[config.mk]
export PLATFORM = ihp-sg13g2
export DESIGN_NAME = decode_stage
export DESIGN_NICKNAME = d
export VERILOG_FILES = /design/src/rtl/rv32i_pkg.sv /design/src/rtl/rv32i_decode_comb.sv /design/src/rtl/decode_stage.sv
export SDC_FILE = /design/constraint.sdc
export NUM_CORES = 1
export LEC_CHECK = 0
export ABC_AREA = 1
export BUFFER_PORTS_ARGS = -buffer_cell sg13g2_buf_2
export CAP_MARGIN = 10
export CORE_MARGIN = 17
export CORE_UTILIZATION = 55
export DETAILED_ROUTE_END_ITERATION = 8
export PLACE_DENSITY = 0.93
export SLEW_MARGIN = 20
export SYNTH_ARGS = -nofsm -noshare
export SYNTH_HDL_FRONTEND = slang
export SYNTH_SLANG_ARGS = --single-unit
[constraint.sdc]
create_clock -name clk -period 1.7 [get_ports clk]
set_input_delay 0.34 -clock clk [delete_from_list [all_inputs] [get_ports clk]]
set_output_delay 0.34 -clock clk [all_outputs]
set_load 0.03 [all_outputs]
[src/rtl/rv32i_pkg.sv]
// Shared RV32I decode definitions: major opcodes, ALU operation codes,
// branch/load/store sub-function codes, the packed decode result carried
// through the stage, and the funct3 -> ALU operation mapping used by both
// OP and OP-IMM.
package rv32i_pkg;

  localparam logic [6:0] OPC_OP     = 7'b0110011;
  localparam logic [6:0] OPC_OP_IMM = 7'b0010011;
  localparam logic [6:0] OPC_LOAD   = 7'b0000011;
  localparam logic [6:0] OPC_STORE  = 7'b0100011;
  localparam logic [6:0] OPC_BRANCH = 7'b1100011;
  localparam logic [6:0] OPC_LUI    = 7'b0110111;
  localparam logic [6:0] OPC_AUIPC  = 7'b0010111;
  localparam logic [6:0] OPC_JAL    = 7'b1101111;
  localparam logic [6:0] OPC_JALR   = 7'b1100111;

  localparam logic [3:0] ALUOP_NOP    = 4'h0;
  localparam logic [3:0] ALUOP_ADD    = 4'h1;
  localparam logic [3:0] ALUOP_SUB    = 4'h2;
  localparam logic [3:0] ALUOP_SLL    = 4'h3;
  localparam logic [3:0] ALUOP_SLT    = 4'h4;
  localparam logic [3:0] ALUOP_SLTU   = 4'h5;
  localparam logic [3:0] ALUOP_XOR    = 4'h6;
  localparam logic [3:0] ALUOP_SRL    = 4'h7;
  localparam logic [3:0] ALUOP_SRA    = 4'h8;
  localparam logic [3:0] ALUOP_OR     = 4'h9;
  localparam logic [3:0] ALUOP_AND    = 4'hA;
  localparam logic [3:0] ALUOP_PASS_B = 4'hB;

  localparam logic [2:0] F3_BEQ  = 3'b000;
  localparam logic [2:0] F3_BNE  = 3'b001;
  localparam logic [2:0] F3_BLT  = 3'b100;
  localparam logic [2:0] F3_BGE  = 3'b101;
  localparam logic [2:0] F3_BLTU = 3'b110;
  localparam logic [2:0] F3_BGEU = 3'b111;

  localparam logic [2:0] F3_LB  = 3'b000;
  localparam logic [2:0] F3_LH  = 3'b001;
  localparam logic [2:0] F3_LW  = 3'b010;
  localparam logic [2:0] F3_LBU = 3'b100;
  localparam logic [2:0] F3_LHU = 3'b101;

  localparam logic [2:0] F3_SB = 3'b000;
  localparam logic [2:0] F3_SH = 3'b001;
  localparam logic [2:0] F3_SW = 3'b010;

  typedef struct packed {
    logic [4:0]  rs1;
    logic [4:0]  rs2;
    logic [4:0]  rd;
    logic [31:0] imm;
    logic [3:0]  aluop;
    logic        r1_en;
    logic        r2_en;
    logic        w_en;
    logic        imm_en;
    logic        pc_en;
    logic        jump_en;
    logic        branch_en;
    logic        mem_rd;
    logic        mem_wr;
    logic [2:0]  func3;
    logic        illegal;
  } dec_t;

  localparam int DEC_W = $bits(dec_t);

  // alt selects sub/sra (funct7[5]); callers gate it where it is not legal.
  function automatic logic [3:0] alu_f3(input logic [2:0] f3, input logic alt);
    case (f3)
      3'b000:  alu_f3 = alt ? ALUOP_SUB : ALUOP_ADD;
      3'b001:  alu_f3 = ALUOP_SLL;
      3'b010:  alu_f3 = ALUOP_SLT;
      3'b011:  alu_f3 = ALUOP_SLTU;
      3'b100:  alu_f3 = ALUOP_XOR;
      3'b101:  alu_f3 = alt ? ALUOP_SRA : ALUOP_SRL;
      3'b110:  alu_f3 = ALUOP_OR;
      default: alu_f3 = ALUOP_AND;
    endcase
  endfunction

endpackage

[src/rtl/rv32i_decode_comb.sv]
// Purely combinational RV32I decoder.
//   i_instr : raw 32-bit instruction
//   o_dec   : decoded bundle (register addresses, immediate, ALU op, enables,
//             func3, illegal flag)
module rv32i_decode_comb
  import rv32i_pkg::*;
(
  input  logic [31:0] i_instr,
  output dec_t        o_dec
);

  logic [6:0] w_opc;
  logic [2:0] w_f3;
  logic [6:0] w_f7;
  logic       w_ill;
  dec_t       w_d;

  assign w_opc = i_instr[6:0];
  assign w_f3  = i_instr[14:12];
  assign w_f7  = i_instr[31:25];

  always_comb begin
    w_d       = '0;
    w_ill     = 1'b0;
    // Address fields always mirror the instruction, used or not.
    w_d.rs1   = i_instr[19:15];
    w_d.rs2   = i_instr[24:20];
    w_d.rd    = i_instr[11:7];
    w_d.func3 = w_f3;
    case (w_opc)
      OPC_OP: begin
        w_d.r1_en = 1'b1;
        w_d.r2_en = 1'b1;
        w_d.w_en  = 1'b1;
        w_d.aluop = alu_f3(w_f3, w_f7[5]);
        if (w_f7 != 7'h00 && w_f7 != 7'h20) w_ill = 1'b1;
        if (w_f7 == 7'h20 && w_f3 != 3'b000 && w_f3 != 3'b101) w_ill = 1'b1;
      end
      OPC_OP_IMM: begin
        w_d.r1_en  = 1'b1;
        w_d.w_en   = 1'b1;
        w_d.imm_en = 1'b1;
        w_d.imm    = {{20{i_instr[31]}}, i_instr[31:20]};
        // funct7 only means something for shifts; addi has no sub form.
        w_d.aluop  = alu_f3(w_f3, (w_f3 == 3'b101) && w_f7[5]);
        if (w_f3 == 3'b001 && w_f7 != 7'h00) w_ill = 1'b1;
        if (w_f3 == 3'b101 && w_f7 != 7'h00 && w_f7 != 7'h20) w_ill = 1'b1;
      end
      OPC_LOAD: begin
        w_d.r1_en  = 1'b1;
        w_d.w_en   = 1'b1;
        w_d.imm_en = 1'b1;
        w_d.mem_rd = 1'b1;
        w_d.imm    = {{20{i_instr[31]}}, i_instr[31:20]};
        w_d.aluop  = ALUOP_ADD;
        if (!(w_f3 inside {F3_LB, F3_LH, F3_LW, F3_LBU, F3_LHU})) w_ill = 1'b1;
      end
      OPC_STORE: begin
        w_d.r1_en  = 1'b1;
        w_d.r2_en  = 1'b1;
        w_d.imm_en = 1'b1;
        w_d.mem_wr = 1'b1;
        w_d.imm    = {{20{i_instr[31]}}, i_instr[31:25], i_instr[11:7]};
        w_d.aluop  = ALUOP_ADD;
        if (!(w_f3 inside {F3_SB, F3_SH, F3_SW})) w_ill = 1'b1;
      end
      OPC_BRANCH: begin
        w_d.r1_en     = 1'b1;
        w_d.r2_en     = 1'b1;
        w_d.branch_en = 1'b1;
        w_d.imm       = {{19{i_instr[31]}}, i_instr[31], i_instr[7],
                         i_instr[30:25], i_instr[11:8], 1'b0};
        w_d.aluop     = ALUOP_NOP;
        if (!(w_f3 inside {F3_BEQ, F3_BNE, F3_BLT, F3_BGE, F3_BLTU, F3_BGEU}))
          w_ill = 1'b1;
      end
      OPC_LUI: begin
        w_d.w_en   = 1'b1;
        w_d.imm_en = 1'b1;
        w_d.imm    = {i_instr[31:12], 12'h000};
        w_d.aluop  = ALUOP_PASS_B;
      end
      OPC_AUIPC: begin
        w_d.w_en   = 1'b1;
        w_d.imm_en = 1'b1;
        w_d.pc_en  = 1'b1;
        w_d.imm    = {i_instr[31:12], 12'h000};
        w_d.aluop  = ALUOP_ADD;
      end
      OPC_JAL: begin
        w_d.w_en    = 1'b1;
        w_d.imm_en  = 1'b1;
        w_d.pc_en   = 1'b1;
        w_d.jump_en = 1'b1;
        w_d.imm     = {{11{i_instr[31]}}, i_instr[31], i_instr[19:12],
                       i_instr[20], i_instr[30:21], 1'b0};
        w_d.aluop   = ALUOP_ADD;
      end
      OPC_JALR: begin
        w_d.r1_en   = 1'b1;
        w_d.w_en    = 1'b1;
        w_d.imm_en  = 1'b1;
        w_d.jump_en = 1'b1;
        w_d.imm     = {{20{i_instr[31]}}, i_instr[31:20]};
        w_d.aluop   = ALUOP_ADD;
        if (w_f3 != 3'b000) w_ill = 1'b1;
      end
      default: w_ill = 1'b1;
    endcase
    if (i_instr[1:0] != 2'b11) w_ill = 1'b1;
    // Illegal beats still flow so execute can trap, but must not act.
    if (w_ill) begin
      w_d.r1_en     = 1'b0;
      w_d.r2_en     = 1'b0;
      w_d.w_en      = 1'b0;
      w_d.imm_en    = 1'b0;
      w_d.pc_en     = 1'b0;
      w_d.jump_en   = 1'b0;
      w_d.branch_en = 1'b0;
      w_d.mem_rd    = 1'b0;
      w_d.mem_wr    = 1'b0;
      w_d.aluop     = ALUOP_NOP;
    end
    if (w_d.rd == 5'd0) w_d.w_en = 1'b0;
    w_d.illegal = w_ill;
    o_dec = w_d;
  end

endmodule

[src/rtl/decode_stage.sv]
// Registered RV32I decode stage between fetch and execute.
// Inputs : clk, rst_n (async low), flush, in_valid/instr/in_pc, out_ready.
// Outputs: in_ready, out_valid/out_pc and the decoded fields (register
//          addresses, imm, aluop, operand/control enables, func3, illegal).
// An output register plus one skid register give two entries of buffering so
// in_ready can be a pure register output, independent of out_ready.
module decode_stage
  import rv32i_pkg::*;
#(
  parameter int XLEN    = 32,
  parameter int ALUOP_W = 8
) (
  input  logic               clk,
  input  logic               rst_n,
  input  logic               flush,
  input  logic               in_valid,
  output logic               in_ready,
  input  logic [31:0]        instr,
  input  logic [XLEN-1:0]    in_pc,
  output logic               out_valid,
  input  logic               out_ready,
  output logic [XLEN-1:0]    out_pc,
  output logic [4:0]         rs1_addr,
  output logic [4:0]         rs2_addr,
  output logic [4:0]         rd_addr,
  output logic [XLEN-1:0]    imm,
  output logic [ALUOP_W-1:0] aluop,
  output logic               r1_en,
  output logic               r2_en,
  output logic               w_en,
  output logic               imm_en,
  output logic               pc_en,
  output logic               jump_en,
  output logic               branch_en,
  output logic               mem_rd,
  output logic               mem_wr,
  output logic [2:0]         func3,
  output logic               illegal
);

  if (XLEN != 32) begin : g_bad_xlen
    $error("decode_stage: only XLEN=32 is supported");
  end
  if (ALUOP_W < 4) begin : g_bad_aluop_w
    $error("decode_stage: ALUOP_W must be >= 4");
  end

  dec_t            w_dec;
  dec_t            r_out;
  dec_t            r_skid;
  logic [XLEN-1:0] r_out_pc;
  logic [XLEN-1:0] r_skid_pc;
  logic            r_out_valid;
  logic            r_skid_valid;
  logic            w_in_fire;
  logic            w_out_free;

  rv32i_decode_comb u_dec (
    .i_instr (instr),
    .o_dec   (w_dec)
  );

  assign in_ready   = !r_skid_valid;
  assign w_in_fire  = in_valid && in_ready;
  // Output register can take a new beat this edge (empty or being consumed).
  assign w_out_free = !r_out_valid || out_ready;

  always_ff @(posedge clk or negedge rst_n) begin
    if (!rst_n) begin
      r_out_valid  <= 1'b0;
      r_skid_valid <= 1'b0;
      r_out        <= '0;
      r_skid       <= '0;
      r_out_pc     <= '0;
      r_skid_pc    <= '0;
    end else if (flush) begin
      r_out_valid  <= 1'b0;
      r_skid_valid <= 1'b0;
    end else if (w_out_free) begin
      if (r_skid_valid) begin
        // in_ready is low here, so no incoming beat competes with the drain.
        r_out        <= r_skid;
        r_out_pc     <= r_skid_pc;
        r_out_valid  <= 1'b1;
        r_skid_valid <= 1'b0;
      end else begin
        r_out_valid <= w_in_fire;
        if (w_in_fire) begin
          r_out    <= w_dec;
          r_out_pc <= in_pc;
        end
      end
    end else if (w_in_fire) begin
      r_skid       <= w_dec;
      r_skid_pc    <= in_pc;
      r_skid_valid <= 1'b1;
    end
  end

  assign out_valid = r_out_valid;
  assign out_pc    = r_out_pc;
  assign rs1_addr  = r_out.rs1;
  assign rs2_addr  = r_out.rs2;
  assign rd_addr   = r_out.rd;
  assign imm       = r_out.imm;
  assign aluop     = ALUOP_W'(r_out.aluop);
  assign r1_en     = r_out.r1_en;
  assign r2_en     = r_out.r2_en;
  assign w_en      = r_out.w_en;
  assign imm_en    = r_out.imm_en;
  assign pc_en     = r_out.pc_en;
  assign jump_en   = r_out.jump_en;
  assign branch_en = r_out.branch_en;
  assign mem_rd    = r_out.mem_rd;
  assign mem_wr    = r_out.mem_wr;
  assign func3     = r_out.func3;
  assign illegal   = r_out.illegal;

endmodule
[ihp-sg13g2_excerpts/config.mk]
# Some lines of ihp-sg13g2/config.mk
# A value set with ?= is a default, which the design's own settings replace.
export DONT_USE_CELLS += \
sg13g2_lgcp_1 \
sg13g2_sighold \
sg13g2_slgcp_1 \
sg13g2_dfrbp_2
export IO_PLACER_V ?= Metal2
export IO_PLACER_H ?= Metal3
export CORE_MARGIN ?= 17.5
export PLACE_DENSITY ?= 0.65
export MIN_ROUTING_LAYER    ?= Metal2
export MAX_ROUTING_LAYER    ?= Metal5
[ihp-sg13g2_excerpts/tech.lef]
# Some lines of ihp-sg13g2/lef/sg13g2_tech.lef
LAYER Metal2
  TYPE ROUTING ;
  DIRECTION VERTICAL ;
  PITCH 0.48 ;
  WIDTH 0.20 ;
END Metal2
LAYER Metal3
  TYPE ROUTING ;
  DIRECTION HORIZONTAL ;
  PITCH 0.42 ;
  WIDTH 0.20 ;
END Metal3
LAYER Metal4
  TYPE ROUTING ;
  DIRECTION VERTICAL ;
  PITCH 0.48 ;
  WIDTH 0.20 ;
END Metal4
LAYER Metal5
  TYPE ROUTING ;
  DIRECTION HORIZONTAL ;
  PITCH 0.42 ;
  WIDTH 0.20 ;
END Metal5
# Some lines of ihp-sg13g2/lef/sg13g2_stdcell.lef
SITE CoreSite
  CLASS CORE ;
  SIZE 0.48 BY 3.78 ;
END CoreSite
[ihp-sg13g2_excerpts/setRC.tcl]
# Some lines of ihp-sg13g2/setRC.tcl
# kohm/um and pF/um, for estimates until the routed wires are extracted.
set_layer_rc -layer Metal2 -resistance 2.53519E-03 -capacitance 1.69121E-04
set_layer_rc -layer Metal3 -resistance 1.54329E-03 -capacitance 1.82832E-04
set_layer_rc -layer Metal4 -resistance 6.31424E-04 -capacitance 1.66454E-04
set_layer_rc -layer Metal5 -resistance 6.84051E-04 -capacitance 8.57431E-05
set_wire_rc -signal -resistance 2.07259E-03 -capacitance 1.73072E-04
set_wire_rc -clock -resistance 2.48603E-03 -capacitance 1.44812E-04
[ihp-sg13g2_excerpts/cells.lib]
/* An excerpt, not the whole library; the values are those that the flow read. It holds, for a
   selection of cell families, the type with the most total area after synthesis of the first run.
   Some cells of the worst setup path after layout of the first run are included. Delay tables are
   given for some arcs of that path. Further tables are examples, with their first few index points
   only. Other cells, attributes and tables are omitted. */
/* ihp-sg13g2/lib/sg13g2_stdcell_typ_1p20V_25C.lib */
library (sg13g2_stdcell_typ_1p20V_25C) {
  delay_model : table_lookup;
  capacitive_load_unit (1,pf);
  leakage_power_unit : "1pW";
  time_unit : "1ns";
  voltage_unit : "1V";
  input_threshold_pct_fall : 50;
  input_threshold_pct_rise : 50;
  nom_temperature : 25;
  nom_voltage : 1.2;
  output_threshold_pct_fall : 50;
  output_threshold_pct_rise : 50;
  slew_lower_threshold_pct_fall : 20;
  slew_lower_threshold_pct_rise : 20;
  slew_upper_threshold_pct_fall : 80;
  slew_upper_threshold_pct_rise : 80;
  operating_conditions (sg13g2_stdcell_typ_1p20V_25C) {
    process : 1;
    temperature : 25;
    voltage : 1.2;
  }
  power_lut_template (POWER_7x7ds1) {
    variable_1 : input_transition_time;
    variable_2 : total_output_net_capacitance;
  }
  lu_table_template (TIMING_DELAY_7x7ds1) {
    variable_1 : input_net_transition;
    variable_2 : total_output_net_capacitance;
  }
  power_lut_template (passive_POWER_7x1ds1) {
    variable_1 : input_transition_time;
  }
  cell (sg13g2_buf_4) {
    area : 14.5152;
    pin (X) {
      direction : "output";
      function : "A";
      max_capacitance : 1.2;
      timing () {
        related_pin : "A";
        timing_sense : positive_unate;
        timing_type : combinational;
        cell_rise (TIMING_DELAY_7x7ds1) {
          index_1 ("0.0186, 0.0966, 0.174, 0.3294, 0.6408, 1.263, 2.5074");
          index_2 ("0.001, 0.0936, 0.156, 0.2592, 0.432, 0.72, 1.2");
          values ( \
            "0.0708627, 0.146472, 0.190494, 0.262318, 0.382614, 0.582578, 0.915767", \
            "0.112562, 0.189354, 0.233147, 0.305124, 0.425221, 0.625319, 0.958699", \
            "0.142069, 0.221334, 0.264958, 0.336668, 0.456993, 0.657009, 0.989728", \
            "0.186016, 0.270647, 0.313167, 0.384914, 0.504516, 0.704125, 1.03711", \
            "0.250398, 0.343617, 0.387176, 0.458528, 0.576566, 0.774763, 1.10751", \
            "0.343592, 0.452729, 0.497676, 0.567669, 0.685707, 0.882699, 1.21466", \
            "0.476174, 0.609273, 0.659483, 0.731131, 0.84833, 1.04444, 1.3752" \
          );
        }
      }
    }
    pin (A) {
      direction : "input";
      capacitance : 0.00370215;
    }
  }
  cell (sg13g2_dfrbpq_1) {
    area : 48.9888;
    cell_leakage_power : 510.516;
    pin (Q) {
      direction : "output";
      function : "IQ";
      max_capacitance : 0.3;
    }
    pin (CLK) {
      direction : "input";
      capacitance : 0.00276968;
      internal_power () {
        rise_power (passive_POWER_7x1ds1) {
          index_1 ("0.0186, 0.0966, 0.174");
          values ( \
            "0.0110468, 0.0106605, 0.0106869" \
          );
        }
      }
    }
    pin (D) {
      direction : "input";
      capacitance : 0.00141962;
    }
    pin (RESET_B) {
      direction : "input";
      capacitance : 0.00508666;
    }
    ff (IQ,IQN) {
      clear : "RESET_B'";
      clocked_on : "CLK";
      next_state : "D";
    }
  }
  cell (sg13g2_inv_1) {
    area : 5.4432;
    pin (Y) {
      direction : "output";
      function : "!(A)";
      max_capacitance : 0.3;
      timing () {
        related_pin : "A";
        timing_sense : negative_unate;
        timing_type : combinational;
        cell_rise (TIMING_DELAY_7x7ds1) {
          index_1 ("0.0186, 0.0966, 0.174, 0.3294, 0.6408, 1.263, 2.5074");
          index_2 ("0.001, 0.0234, 0.039, 0.0648, 0.108, 0.18, 0.3");
          values ( \
            "0.0205647, 0.0848969, 0.128137, 0.199515, 0.318905, 0.518173, 0.849492", \
            "0.0398334, 0.127379, 0.172342, 0.243951, 0.363448, 0.563548, 0.894211", \
            "0.0494593, 0.16103, 0.211237, 0.285953, 0.405855, 0.604919, 0.93662", \
            "0.06145, 0.213087, 0.276414, 0.363301, 0.491278, 0.693125, 1.02497", \
            "0.0755205, 0.288689, 0.374069, 0.487653, 0.64212, 0.86334, 1.20383", \
            "0.0904964, 0.386189, 0.508826, 0.663145, 0.869187, 1.1435, 1.52963", \
            "0.103076, 0.507299, 0.680755, 0.904929, 1.19043, 1.56201, 2.05537" \
          );
        }
      }
    }
    pin (A) {
      direction : "input";
      capacitance : 0.00286745;
    }
  }
  cell (sg13g2_mux2_1) {
    area : 18.144;
    cell_leakage_power : 246.339;
    pin (X) {
      direction : "output";
      function : "(!S*A0)+(S*A1)";
      max_capacitance : 0.3;
      internal_power () {
        related_pin : "S";
        rise_power (POWER_7x7ds1) {
          index_1 ("0.0186, 0.0966, 0.174");
          index_2 ("0.001, 0.0234");
          values ( \
            "0.00907677, 0.00945737", \
            "0.00898543, 0.00934673", \
            "0.00895423, 0.00924473" \
          );
        }
      }
    }
    pin (A0) {
      direction : "input";
      capacitance : 0.00278055;
    }
    pin (A1) {
      direction : "input";
      capacitance : 0.00288461;
    }
    pin (S) {
      direction : "input";
      capacitance : 0.00505031;
    }
  }
  cell (sg13g2_nand2_1) {
    area : 7.2576;
    cell_leakage_power : 81.2456;
    pin (Y) {
      direction : "output";
      function : "!(A*B)";
      max_capacitance : 0.3;
      timing () {
        related_pin : "A";
        timing_sense : negative_unate;
        timing_type : combinational;
        cell_rise (TIMING_DELAY_7x7ds1) {
          index_1 ("0.0186, 0.0966, 0.174, 0.3294, 0.6408, 1.263, 2.5074");
          index_2 ("0.001, 0.0234, 0.039, 0.0648, 0.108, 0.18, 0.3");
          values ( \
            "0.022718, 0.0868603, 0.130096, 0.20142, 0.320847, 0.520133, 0.85146", \
            "0.0437056, 0.129513, 0.174291, 0.246105, 0.365471, 0.565524, 0.89649", \
            "0.0541793, 0.163308, 0.213434, 0.287968, 0.407899, 0.606988, 0.938816", \
            "0.0673349, 0.215685, 0.278617, 0.36541, 0.493274, 0.695091, 1.0268", \
            "0.0822709, 0.29173, 0.37664, 0.49014, 0.644312, 0.865312, 1.20561", \
            "0.0964593, 0.388683, 0.511224, 0.665425, 0.871485, 1.1448, 1.53076", \
            "0.10454, 0.507495, 0.681373, 0.905076, 1.19194, 1.56387, 2.05647" \
          );
        }
      }
    }
    pin (A) {
      direction : "input";
      capacitance : 0.00288593;
    }
    pin (B) {
      direction : "input";
      capacitance : 0.00297812;
    }
  }
  cell (sg13g2_o21ai_1) {
    area : 9.072;
    cell_leakage_power : 126.64;
    pin (Y) {
      direction : "output";
      function : "!((A1+A2)*B1)";
      max_capacitance : 0.3;
    }
    pin (A1) {
      direction : "input";
      capacitance : 0.00337155;
    }
    pin (A2) {
      direction : "input";
      capacitance : 0.0033406;
    }
    pin (B1) {
      direction : "input";
      capacitance : 0.00320963;
    }
  }
}
### Cells and area after synthesis of the first run, for the excerpt's cell types

Instances and area
* dfrbpq_1: number 194, area 9503.8 um^2
* mux2_1: number 78, area 1415.2 um^2
* o21ai_1: number 156, area 1415.2 um^2
* nand2_1: number 183, area 1328.1 um^2
* inv_1: number 117, area 636.9 um^2
* buf_4: number 3, area 43.5 um^2
* other types (20): number 256, area 2268.5 um^2
* all cells: number 987, area 16611.3 um^2

### Cell delays on the worst setup path of the routed design of the first run

Loads are pin plus wire capacitance. Wire resistance can move a delay away from a plain table lookup.

* path kind: flip-flop to flip-flop
* clock arrival at the launching flip-flop: 0.3649 ns

Arcs
* dfrbpq_1: pins CLK to Q, transitions rise to fall, input wire delay 0.0000 ns, input slew 0.0259 ns, fanout 7, load 0.0373 pF, arc delay 0.2429 ns
* inv_1: pins A to Y, transitions fall to rise, input wire delay 0.0003 ns, input slew 0.1196 ns, fanout 6, load 0.0323 pF, arc delay 0.1638 ns
* a21oi_1: pins A1 to Y, transitions rise to fall, input wire delay 0.0001 ns, input slew 0.1458 ns, fanout 2, load 0.0086 pF, arc delay 0.1209 ns
* nand2_1: pins A to Y, transitions fall to rise, input wire delay 0.0000 ns, input slew 0.0861 ns, fanout 4, load 0.0293 pF, arc delay 0.1402 ns
* buf_1: pins A to X, transitions rise to rise, input wire delay 0.0007 ns, input slew 0.1332 ns, fanout 7, load 0.0480 pF, arc delay 0.2276 ns
* buf_4: pins A to X, transitions rise to rise, input wire delay 0.0007 ns, input slew 0.2002 ns, fanout 8, load 0.0458 pF, arc delay 0.1880 ns
* buf_2: pins A to X, transitions rise to rise, input wire delay 0.0009 ns, input slew 0.0660 ns, fanout 8, load 0.0608 pF, arc delay 0.1687 ns
* mux2_1: pins S to X, transitions rise to fall, input wire delay 0.0003 ns, input slew 0.1301 ns, fanout 1, load 0.0066 pF, arc delay 0.1976 ns

* arrival: 1.8178 ns
* required time: 1.9468 ns
* slack: 0.1290 ns

==> impl_metrics.yaml, run 1 <==
critical_path:
  required_ns: 1.95
  critPathKind: "flop to flop"
  startpoint_type: "flop"
  worstSetupEndpoint: "out_pc[29]$_DFFE_PN0P_"
  rrSetupSlack_ns: 0.13
  max_stage_delay_ns: 0.24
  worstPathArrival_ns: 1.82
  critPathSlowestCell: "dfrbpq_1"
  cp-end-kind: "flop"
  reg2regPathDepth: 7
  path_cells: "inv_1 -> a21oi_1 -> nand2_1 -> buf_1 -> buf_4 -> buf_2 -> mux2_1"
  reg2reg_from: "r_skid_valid$_DFFE_PN0P_"
  r2r-end: "out_pc[29]$_DFFE_PN0P_"
  crit_start: "r_skid_valid$_DFFE_PN0P_"
  worstPathMaxFanout: 8
clock_tree:
  postCtsSetupBuffers: 0
  clock_latency_ns: 0.37
  cts_tree: "built"
  numCtsBuffers: 49
  ctsRootBufferMaster: "buf_8"
  post_cts_resized: 0
  cts_num_sinks: 194
  cts.clk_slew.worst_paths_ns: 0.03
  cts_buffer_depth: 3
  hold_buffers: 0
  htree_levels: 5
sta:
  period_needed_ns: 1.57
  hold_viol_final: 0
  worstMarginPinSlew_ns: 0.251
  finalSetupViolCount: 0
  holdWs_ns: 0.161
  drv_fanout: 1
  finalMaxSlewViolations: 0
  fmax_ghz: 0.637
  period_share_pct: 92.4
  finClkSkew_ns: 0.00460
  relSlewSlack_pct: 90.0
  rsz0062_at_grt: "no"
place:
  gp_congestion: 0.487
  dp_hpwl_um: 27900
  placed_area_mm2: 0.0188
  io_buffers: 166
floorplanning:
  dieArea_mm2: 0.0432
  num_rows: 45
  die_x_um: 208
  num_io_pins: 171
  die_y_um: 208
  taps: 0
  core_area_mm2: 0.0295
  start_util_pct: 56.4
global_routing:
  first_global_vias: 7904
  grt_max_degree: 17
  grt.total_usage_pct: 11.1
  antenna_found_initial: 0
  overflow: 0
  grt_pass1_wl_um: 55600
logic_synthesis:
  ys_seq_area_share_pct: 57.2
  synthTopCellsByCount: "dfrbpq_1 (194), nand2_1 (183), o21ai_1 (156)"
  ys_ff_latch: 194
  synth-main-ff-cell: "dfrbpq_1"
  avgSynthCellArea_um2: 16.8
  ys_warn_count: 1
  synth_most_common_cell: "dfrbpq_1"
  synth_area_leaders: "dfrbpq_1 (57%), mux2_1 (8.5%), o21ai_1 (8.5%)"
  synth_cells: 987
  yosysUniqueCellTypes: 26
  synth_top_area_cell: "dfrbpq_1"
  synth_top_area_share_pct: 57.2
  syn_area_mm2: 0.0166
cells_and_area:
  nNetsFinal: 1352
  antenna_cells: 0
  n_fill_cell: 1262
  final_area_mm2: 0.0203
  layout-drive-gt1-share_pct: 19.6
  syn2layout_area_growth_pct: 22.0
run_status:
  violations: "max-fanout violations"
  status: "complete, but fails checks"
route:
  metal2Wirelength_um: 19300
  vias_per_cell: 6.29
  totalWireLength_um: 36400
  wl_metal4_um: 2270
  wl_per_cell_um: 28.3
  dr_wl_metal3_um: 14700
  drc_errors: 0
  highest_layer: "Metal5"
  drt_iter0_markers: 686
  dr_total_vias: 8071
  dr.pass1.iters: 5
  ant_nets: 0
power_and_ir_drop:
  power_leakage_nw: 744
  irDropWorstVdd_uv: 8940
  p_per_area_mw_per_mm2: 648
run:
  maxCapViolCount: 0
worst_hold_path:
  min_path_type: "primary input to flop"
-- stage by stage --
stage / instances / TNS, ns / total power (W) / setup slack [ns] / util (%)
after floorplan: 990 / 0 / 0.00829 / 0.296 / -
after global placement: 1231 / 0 / 0.00889 / 0.0617 / 63.6
after detailed placement: 1232 / -0.00424 / 0.00897 / -0.00424 / 63.6
after CTS: 1283 / 0 / 0.0132 / 0.158 / 68.8
after global routing: 1283 / 0 / 0.0135 / 0.0387 / 68.8
final: 1283 / 0 / 0.0131 / 0.129 / 68.8
-- critical path, delay by kind of cell, from the launching register on --
family	cells	cell delay, ns
buffers and inverters	4	0.75
flip-flops	1	0.24
multiplexers	1	0.20
AND/OR/NAND/NOR	1	0.14
AO/OA/AOI/OAI	1	0.12
-- flip-flops by register name (all words and copies together) (netlist names), 3 cells and up --
signal	cells
out_pc	32
aluop	4
rs1_addr	5
rs2_addr	5
r_skid_pc	32
r_skid	64
imm	32
rd_addr	5
func3	3
-- layer usage --
layer,vias up,track usage [%]
Metal1,3996,-
Metal2,3724,29.7
Metal3,347,15.9
Metal4,4,0.411
Metal5,-,0
-- report_power, final --
part           internal [W]  switching [W]
Sequential          0.00715       0.000273
Combinational      0.000600       0.000924
Clock               0.00279        0.00139
Total                0.0105        0.00259
-- how the worst min path moves through the flow --
stage | slack [ns] | cells after the start | from | to
2_1_floorplan | 0.27 | 2 | r_skid_pc[30]$_DFFE_PN0P_ | r_skid_pc[30]$_DFFE_PN0P_
3_5_place_dp | 0.28 | 2 | r_skid[2]$_DFFE_PN0P_ | r_skid[2]$_DFFE_PN0P_
4_1_cts | 0.14 | 3 | in_pc[18] | r_skid_pc[18]$_DFFE_PN0P_
5_1_grt | 0.14 | 3 | in_pc[26] | r_skid_pc[26]$_DFFE_PN0P_
6_report | 0.16 | 3 | in_pc[25] | r_skid_pc[25]$_DFFE_PN0P_
3_3_place_gp | 0.28 | 2 | r_skid_pc[12]$_DFFE_PN0P_ | r_skid_pc[12]$_DFFE_PN0P_
-- placed cells by master, fill, tap and decap left out, drive strengths merged --
master  netlist  final
nor2b         8      8
nor4          1      1
nand4         1      1
nor3          9      9
buf          69    360
a22oi        35     35
mux2         78     78
nand2b        4      4
nand2       185    185
inv         122    124
dfrbpq      194    194
nor2         38     38
tielo         1      4
a21oi        60     60
o21ai       156    156
nand3        23     23
a21o          3      3
-- final cells by class --
cell class / instances / area [um2] / share of cell area (%)
multi-input combinational: 601 / 5860 / 28.9
inverter: 122 / 677 / 3.34
sequential: 194 / 9500 / 46.9
clock buffer: 49 / 1500 / 7.42
timing repair buffer: 311 / 2690 / 13.3
clock inverter: 2 / 10.9 / 0.0537
tie: 4 / 29.0 / 0.143
-- kinds of logic after synthesis --
kind of cell	Yosys count	synth area share, %
AND/OR/NAND/NOR	269	12.5
AO/OA/AOI/OAI	254	14.3
other	1	0.0437
buffers and inverters	191	7.46
flip-flops	194	57.2
multiplexers	78	8.52
No activity file was read; power rests on OpenSTA's default activity.
==> inputs of run 2 (changes only) <==
--- a/config.mk
+++ b/config.mk
@@ -8,10 +8,12 @@
 export ABC_AREA = 1
 export BUFFER_PORTS_ARGS = -buffer_cell sg13g2_buf_2
 export CAP_MARGIN = 10
+export CELL_PAD_IN_SITES_DETAIL_PLACEMENT = 0
+export CELL_PAD_IN_SITES_GLOBAL_PLACEMENT = 1
 export CORE_MARGIN = 17
-export CORE_UTILIZATION = 55
+export CORE_UTILIZATION = 45
 export DETAILED_ROUTE_END_ITERATION = 8
-export PLACE_DENSITY = 0.93
+export PLACE_DENSITY = 0.94
 export SLEW_MARGIN = 20
 export SYNTH_ARGS = -nofsm -noshare
 export SYNTH_HDL_FRONTEND = slang
==> impl_metrics.yaml, run 2 (synthesis gave the netlist of run 1 again) <==
run_status:
  status: "complete, but fails checks"
  violations: "max-fanout violations"
floorplanning:
  core_area_mm2: 0.0362
  die_x_um: 226
  taps: 0
  start_util_pct: 45.9
  num_rows: 50
  die_y_um: 226
  num_io_pins: 171
  dieArea_mm2: 0.0511
clock_tree:
  clock_latency_ns: 0.37
  postCtsSetupBuffers: 0
  numCtsBuffers: 49
  hold_buffers: 0
  ctsRootBufferMaster: "buf_8"
  cts_buffer_depth: 3
  post_cts_resized: 0
  cts_tree: "built"
  htree_levels: 5
  cts.clk_slew.worst_paths_ns: 0.03
  cts_num_sinks: 194
place:
  dp_hpwl_um: 27500
  gp_congestion: 0.531
  io_buffers: 166
  placed_area_mm2: 0.0187
route:
  ant_nets: 0
  dr.pass1.iters: 4
  metal2Wirelength_um: 18000
  drt_iter0_markers: 433
  dr_total_vias: 7650
  wl_metal4_um: 704
  dr_wl_metal3_um: 15900
  drc_errors: 0
  wl_per_cell_um: 27.1
  vias_per_cell: 6.00
  totalWireLength_um: 34600
critical_path:
  reg2regPathDepth: 6
  max_stage_delay_ns: 0.26
  path_cells: "inv_1 -> a21oi_1 -> nand2_1 -> buf_1 -> buf_1 -> mux2_1"
  worstPathArrival_ns: 1.76
  cp-end-kind: "flop"
  critPathSlowestCell: "buf_1"
  worstPathMaxFanout: 8
  required_ns: 1.95
  critPathKind: "flop to flop"
  crit_start: "r_skid_valid$_DFFE_PN0P_"
  cp_common_cell: "buf_1"
  reg2reg_from: "r_skid_valid$_DFFE_PN0P_"
  startpoint_type: "flop"
global_routing:
  antenna_found_initial: 0
  grt_max_degree: 17
  grt_pass1_wl_um: 53300
  overflow: 0
  grt.total_usage_pct: 8.96
  first_global_vias: 7946
sta:
  relSlewSlack_pct: 90.1
  holdWs_ns: 0.161
  fmax_ghz: 0.662
  finClkSkew_ns: 0.00741
  tns_ns: 0
  drv_fanout: 1
  finalMaxSlewViolations: 0
  rsz0062_at_grt: "no"
  period_share_pct: 88.9
  finalSetupViolCount: 0
  period_needed_ns: 1.51
  hold_viol_final: 0
  worstMarginPinSlew_ns: 0.249
power_and_ir_drop:
  p_per_area_mw_per_mm2: 648
  power_w: 0.0131
  power_leakage_nw: 1130
  irDropWorstVdd_uv: 16900
cells_and_area:
  top_register: "r_skid"
  largest_register_ffs: 64
  layout-drive-gt1-share_pct: 19.2
  most-common-layout-cells: "dfrbpq_1 (194), nand2_1 (183), buf_2 (180)"
  antenna_cells: 0
  syn2layout_area_growth_pct: 21.5
  nNetsFinal: 1345
  n_fill_cell: 1960
  mostFrequentLayoutCell: "dfrbpq_1"
  final_area_mm2: 0.0202
worst_hold_path:
  min_path_type: "primary input to flop"
  hold_start: "in_pc[9]"
  hold-path-cell-count: 3
run:
  maxCapViolCount: 0
## run 2: changes by cell type in the layout (fill, tap and decap cells not counted), sizes merged
cell  before  now
buf      360  353
## run 2: metal layers
metal	share of wire, %	vias to the layer above	global-route usage (%)
Metal1	-	3986	-
Metal2	52	3536	21.5
Metal3	46	126	14.9
Metal4	2.0	2	0.111
Metal5	0.0087	-	0
## run 2: final timing paths
kind	slack [ns]	to
max	0.19	out_pc[4]$_DFFE_PN0P_
min	0.16	r_skid_pc[9]$_DFFE_PN0P_
max reg2reg	0.19	out_pc[4]$_DFFE_PN0P_
min reg2reg	0.29	r_skid_pc[24]$_DFFE_PN0P_
max in group asynchronous	0.91	r_skid_pc[28]$_DFFE_PN0P_
min in group asynchronous	0.26	r_skid[18]$_DFFE_PN0P_
## run 2: where the power goes
| group | total [W] | switching [W] | internal, W |
|---|---|---|---|
| Combinational | 0.00150 | 0.000911 | 0.000591 |
| Clock | 0.00418 | 0.00138 | 0.00280 |
| Sequential | 0.00740 | 0.000251 | 0.00714 |
| Total | 0.0131 | 0.00255 | 0.0105 |
## run 2: stage by stage
| stage | setup slack (ns) | std cells | util, % |
|---|---|---|---|
| after detailed placement | -0.0296 | 1225 | 51.6 |
| after CTS | 0.202 | 1276 | 55.7 |
| after global placement | 0.0152 | 1225 | 51.6 |
| after global routing | 0.0409 | 1276 | 55.7 |
| after floorplan | 0.296 | 990 | - |
| final | 0.189 | 1276 | 55.7 |
## run 2: worst max-delay path, delay by kind of cell (launching register included)
kind                   cells  cell delay [ns]
buffers and inverters      3             0.62
DFF                        1             0.25
and+or+nand+nor            1             0.24
muxes                      1             0.18
AOI/OAI and AO/OA          1             0.11
## run 2: final cells by class
class | count | area (um2) | area share [%]
Clock buffer | 49 | 1500 | 7.46
Clock inverter | 2 | 10.9 | 0.0540
Inverter | 122 | 677 | 3.35
Multi-Input combinational cell | 601 | 5860 | 29.1
Sequential cell | 194 | 9500 | 47.1
Tie cell | 4 | 29.0 | 0.144
Timing Repair Buffer | 304 | 2590 | 12.8
==> inputs of run 3 (changes only) <==
--- a/config.mk
+++ b/config.mk
@@ -10,10 +10,12 @@
 export CAP_MARGIN = 10
 export CELL_PAD_IN_SITES_DETAIL_PLACEMENT = 0
 export CELL_PAD_IN_SITES_GLOBAL_PLACEMENT = 1
+export CORE_ASPECT_RATIO = 1.75
 export CORE_MARGIN = 17
 export CORE_UTILIZATION = 45
 export DETAILED_ROUTE_END_ITERATION = 8
 export PLACE_DENSITY = 0.94
+export RECOVER_POWER = 50
 export SLEW_MARGIN = 20
 export SYNTH_ARGS = -nofsm -noshare
 export SYNTH_HDL_FRONTEND = slang
==> impl_metrics.yaml, run 3 (synthesis gave the netlist of run 1 again) <==
power_and_ir_drop:
  irDropWorstVdd_uv: 15200
  power_leakage_nw: 1130
  seq_power_share_pct: 56.7
  p_clk_share_pct: 32.1
  power.net_switching_w: 0.00255
  combPwrFrac_pct: 11.2
  p_per_area_mw_per_mm2: 649
  power.internal_w: 0.0105
  swShare_pct: 19.5
critical_path:
  rrSetupSlack_ns: 0.31
  reg2regPathDepth: 6
  r2r-end: "imm[17]$_DFFE_PN0P_"
  startpoint_type: "flop"
  worstPathArrival_ns: 1.24
  cp-end-kind: "primary output"
  crit_start: "r_skid_valid$_DFFE_PN0P_"
  critPathKind: "flop to primary output"
  required_ns: 1.36
  reg2reg_from: "r_skid_valid$_DFFE_PN0P_"
  worstPathMaxFanout: 8
  worstSetupEndpoint: "in_ready"
cells_and_area:
  nNetsFinal: 1347
  largest_register_ffs: 64
  top_register: "r_skid"
  most-common-layout-cells: "dfrbpq_1 (194), nand2_1 (183), buf_1 (167)"
  layout-drive-gt1-share_pct: 15.7
  syn2layout_area_growth_pct: 21.0
  stdcell_count: 1278
  mostFrequentLayoutCell: "dfrbpq_1"
  antenna_cells: 0
  final_area_mm2: 0.0201
route:
  wl_metal4_um: 1660
  metal2Wirelength_um: 19800
  dr.pass1.iters: 5
  ant_nets: 0
  totalWireLength_um: 35400
  vias_per_cell: 6.14
  drt_iter0_markers: 443
  highest_layer: "Metal4"
  dr_total_vias: 7850
  drc_errors: 0
  dr_wl_metal3_um: 14000
  wl_per_cell_um: 27.7
place:
  dp_cells: 1227
  placed_area_mm2: 0.0187
  gp_congestion: 0.508
  dp_hpwl_um: 27800
  io_buffers: 166
floorplanning:
  dieArea_mm2: 0.0517
  core_area_mm2: 0.0362
  num_io_pins: 171
  die_y_um: 288
  num_rows: 66
  die_x_um: 179
  start_util_pct: 45.9
  taps: 0
clock_tree:
  clock_latency_ns: 0.37
  cts.clk_slew.worst_paths_ns: 0.03
  cts_tree: "built"
  cts_buffer_depth: 3
  post_cts_resized: 2
  numCtsBuffers: 49
  hold_buffers: 0
  postCtsSetupBuffers: 0
  cts_num_sinks: 194
  htree_levels: 5
  ctsRootBufferMaster: "buf_8"
sta:
  period_share_pct: 93.1
  fmax_ghz: 0.632
  finClkSkew_ns: 0.00538
  finalMaxSlewViolations: 0
  drv_fanout: 1
  rsz0062_at_grt: "no"
  period_needed_ns: 1.58
  finalSetupViolCount: 0
  hold_viol_final: 0
  tns_ns: 0
  relSlewSlack_pct: 89.9
  worstMarginPinSlew_ns: 0.254
global_routing:
  grt_pass1_wl_um: 53600
  grt.total_usage_pct: 9.02
  grt_max_degree: 17
  first_global_vias: 7815
  overflow: 0
  antenna_found_initial: 0
worst_hold_path:
  min_path_type: "primary input to flop"
run_status:
  status: "complete, but fails checks"
  violations: "max-fanout violations"
run:
  maxCapViolCount: 0
[run 3: cell count changes in the layout (fill, tap and decap cells not counted), sizes merged]
cell  change
buf       +2
[run 3: area by class of cell]
type | count | area (um2)
clock buffer | 49 | 1500
clock inverter | 2 | 10.9
fill | 2002 | 16100
inverter | 122 | 679
multi-input combinational | 601 | 5860
sequential | 194 | 9500
tie | 4 | 29.0
timing repair buffer | 306 | 2510
[run 3: worst min-delay path by stage]
stage                                    from                   endpoint  slack, ns  cells after the start
detailed placement     r_skid[63]$_DFFE_PN0P_     r_skid[63]$_DFFE_PN0P_       0.28                      2
floorplan           r_skid_pc[30]$_DFFE_PN0P_  r_skid_pc[30]$_DFFE_PN0P_       0.27                      2
finish                                  flush   r_skid_valid$_DFFE_PN0P_       0.17                      3
global placement    r_skid_pc[28]$_DFFE_PN0P_  r_skid_pc[28]$_DFFE_PN0P_       0.28                      2
CTS                                 in_pc[14]  r_skid_pc[14]$_DFFE_PN0P_       0.15                      3
global route                        in_pc[23]  r_skid_pc[23]$_DFFE_PN0P_       0.14                      3
[run 3: critical path, stage by stage (launching register included)]
cell      delay (ns)
dfrbpq_1        0.25
inv_2           0.11
buf_1           0.19
buf_4           0.18
buf_2           0.13
[run 3: stage by stage]
stage / power [W] / setup WS (ns) / util, % / hold WS [ns]
floorplan: 0.00829 / 0.296 / - / 0.268
global placement: 0.00891 / 0.0655 / 51.7 / 0.278
detailed placement: 0.00896 / 0.0341 / 51.7 / 0.282
CTS: 0.0132 / 0.0508 / 55.9 / 0.146
global route: 0.0135 / 0.00558 / 55.6 / 0.139
finish: 0.0130 / 0.118 / 55.6 / 0.171
[run 3: layer usage]
metal | GRT usage, % | vias up
Metal1 | - | 3982
Metal2 | 24.3 | 3655
Metal3 | 12.7 | 213
Metal4 | 0.0998 | 0
Metal5 | 0 | -
[run 3: power by group through the flow]
stage	logic (W)	clock network, W	registers [W]
after CTS	0.00152	0.00423	0.00740
after global routing	0.00160	0.00443	0.00745
after floorplan	0.000577	0	0.00771
after detailed placement	0.00151	0	0.00745
after global placement	0.00148	0	0.00742
final	0.00146	0.00419	0.00739
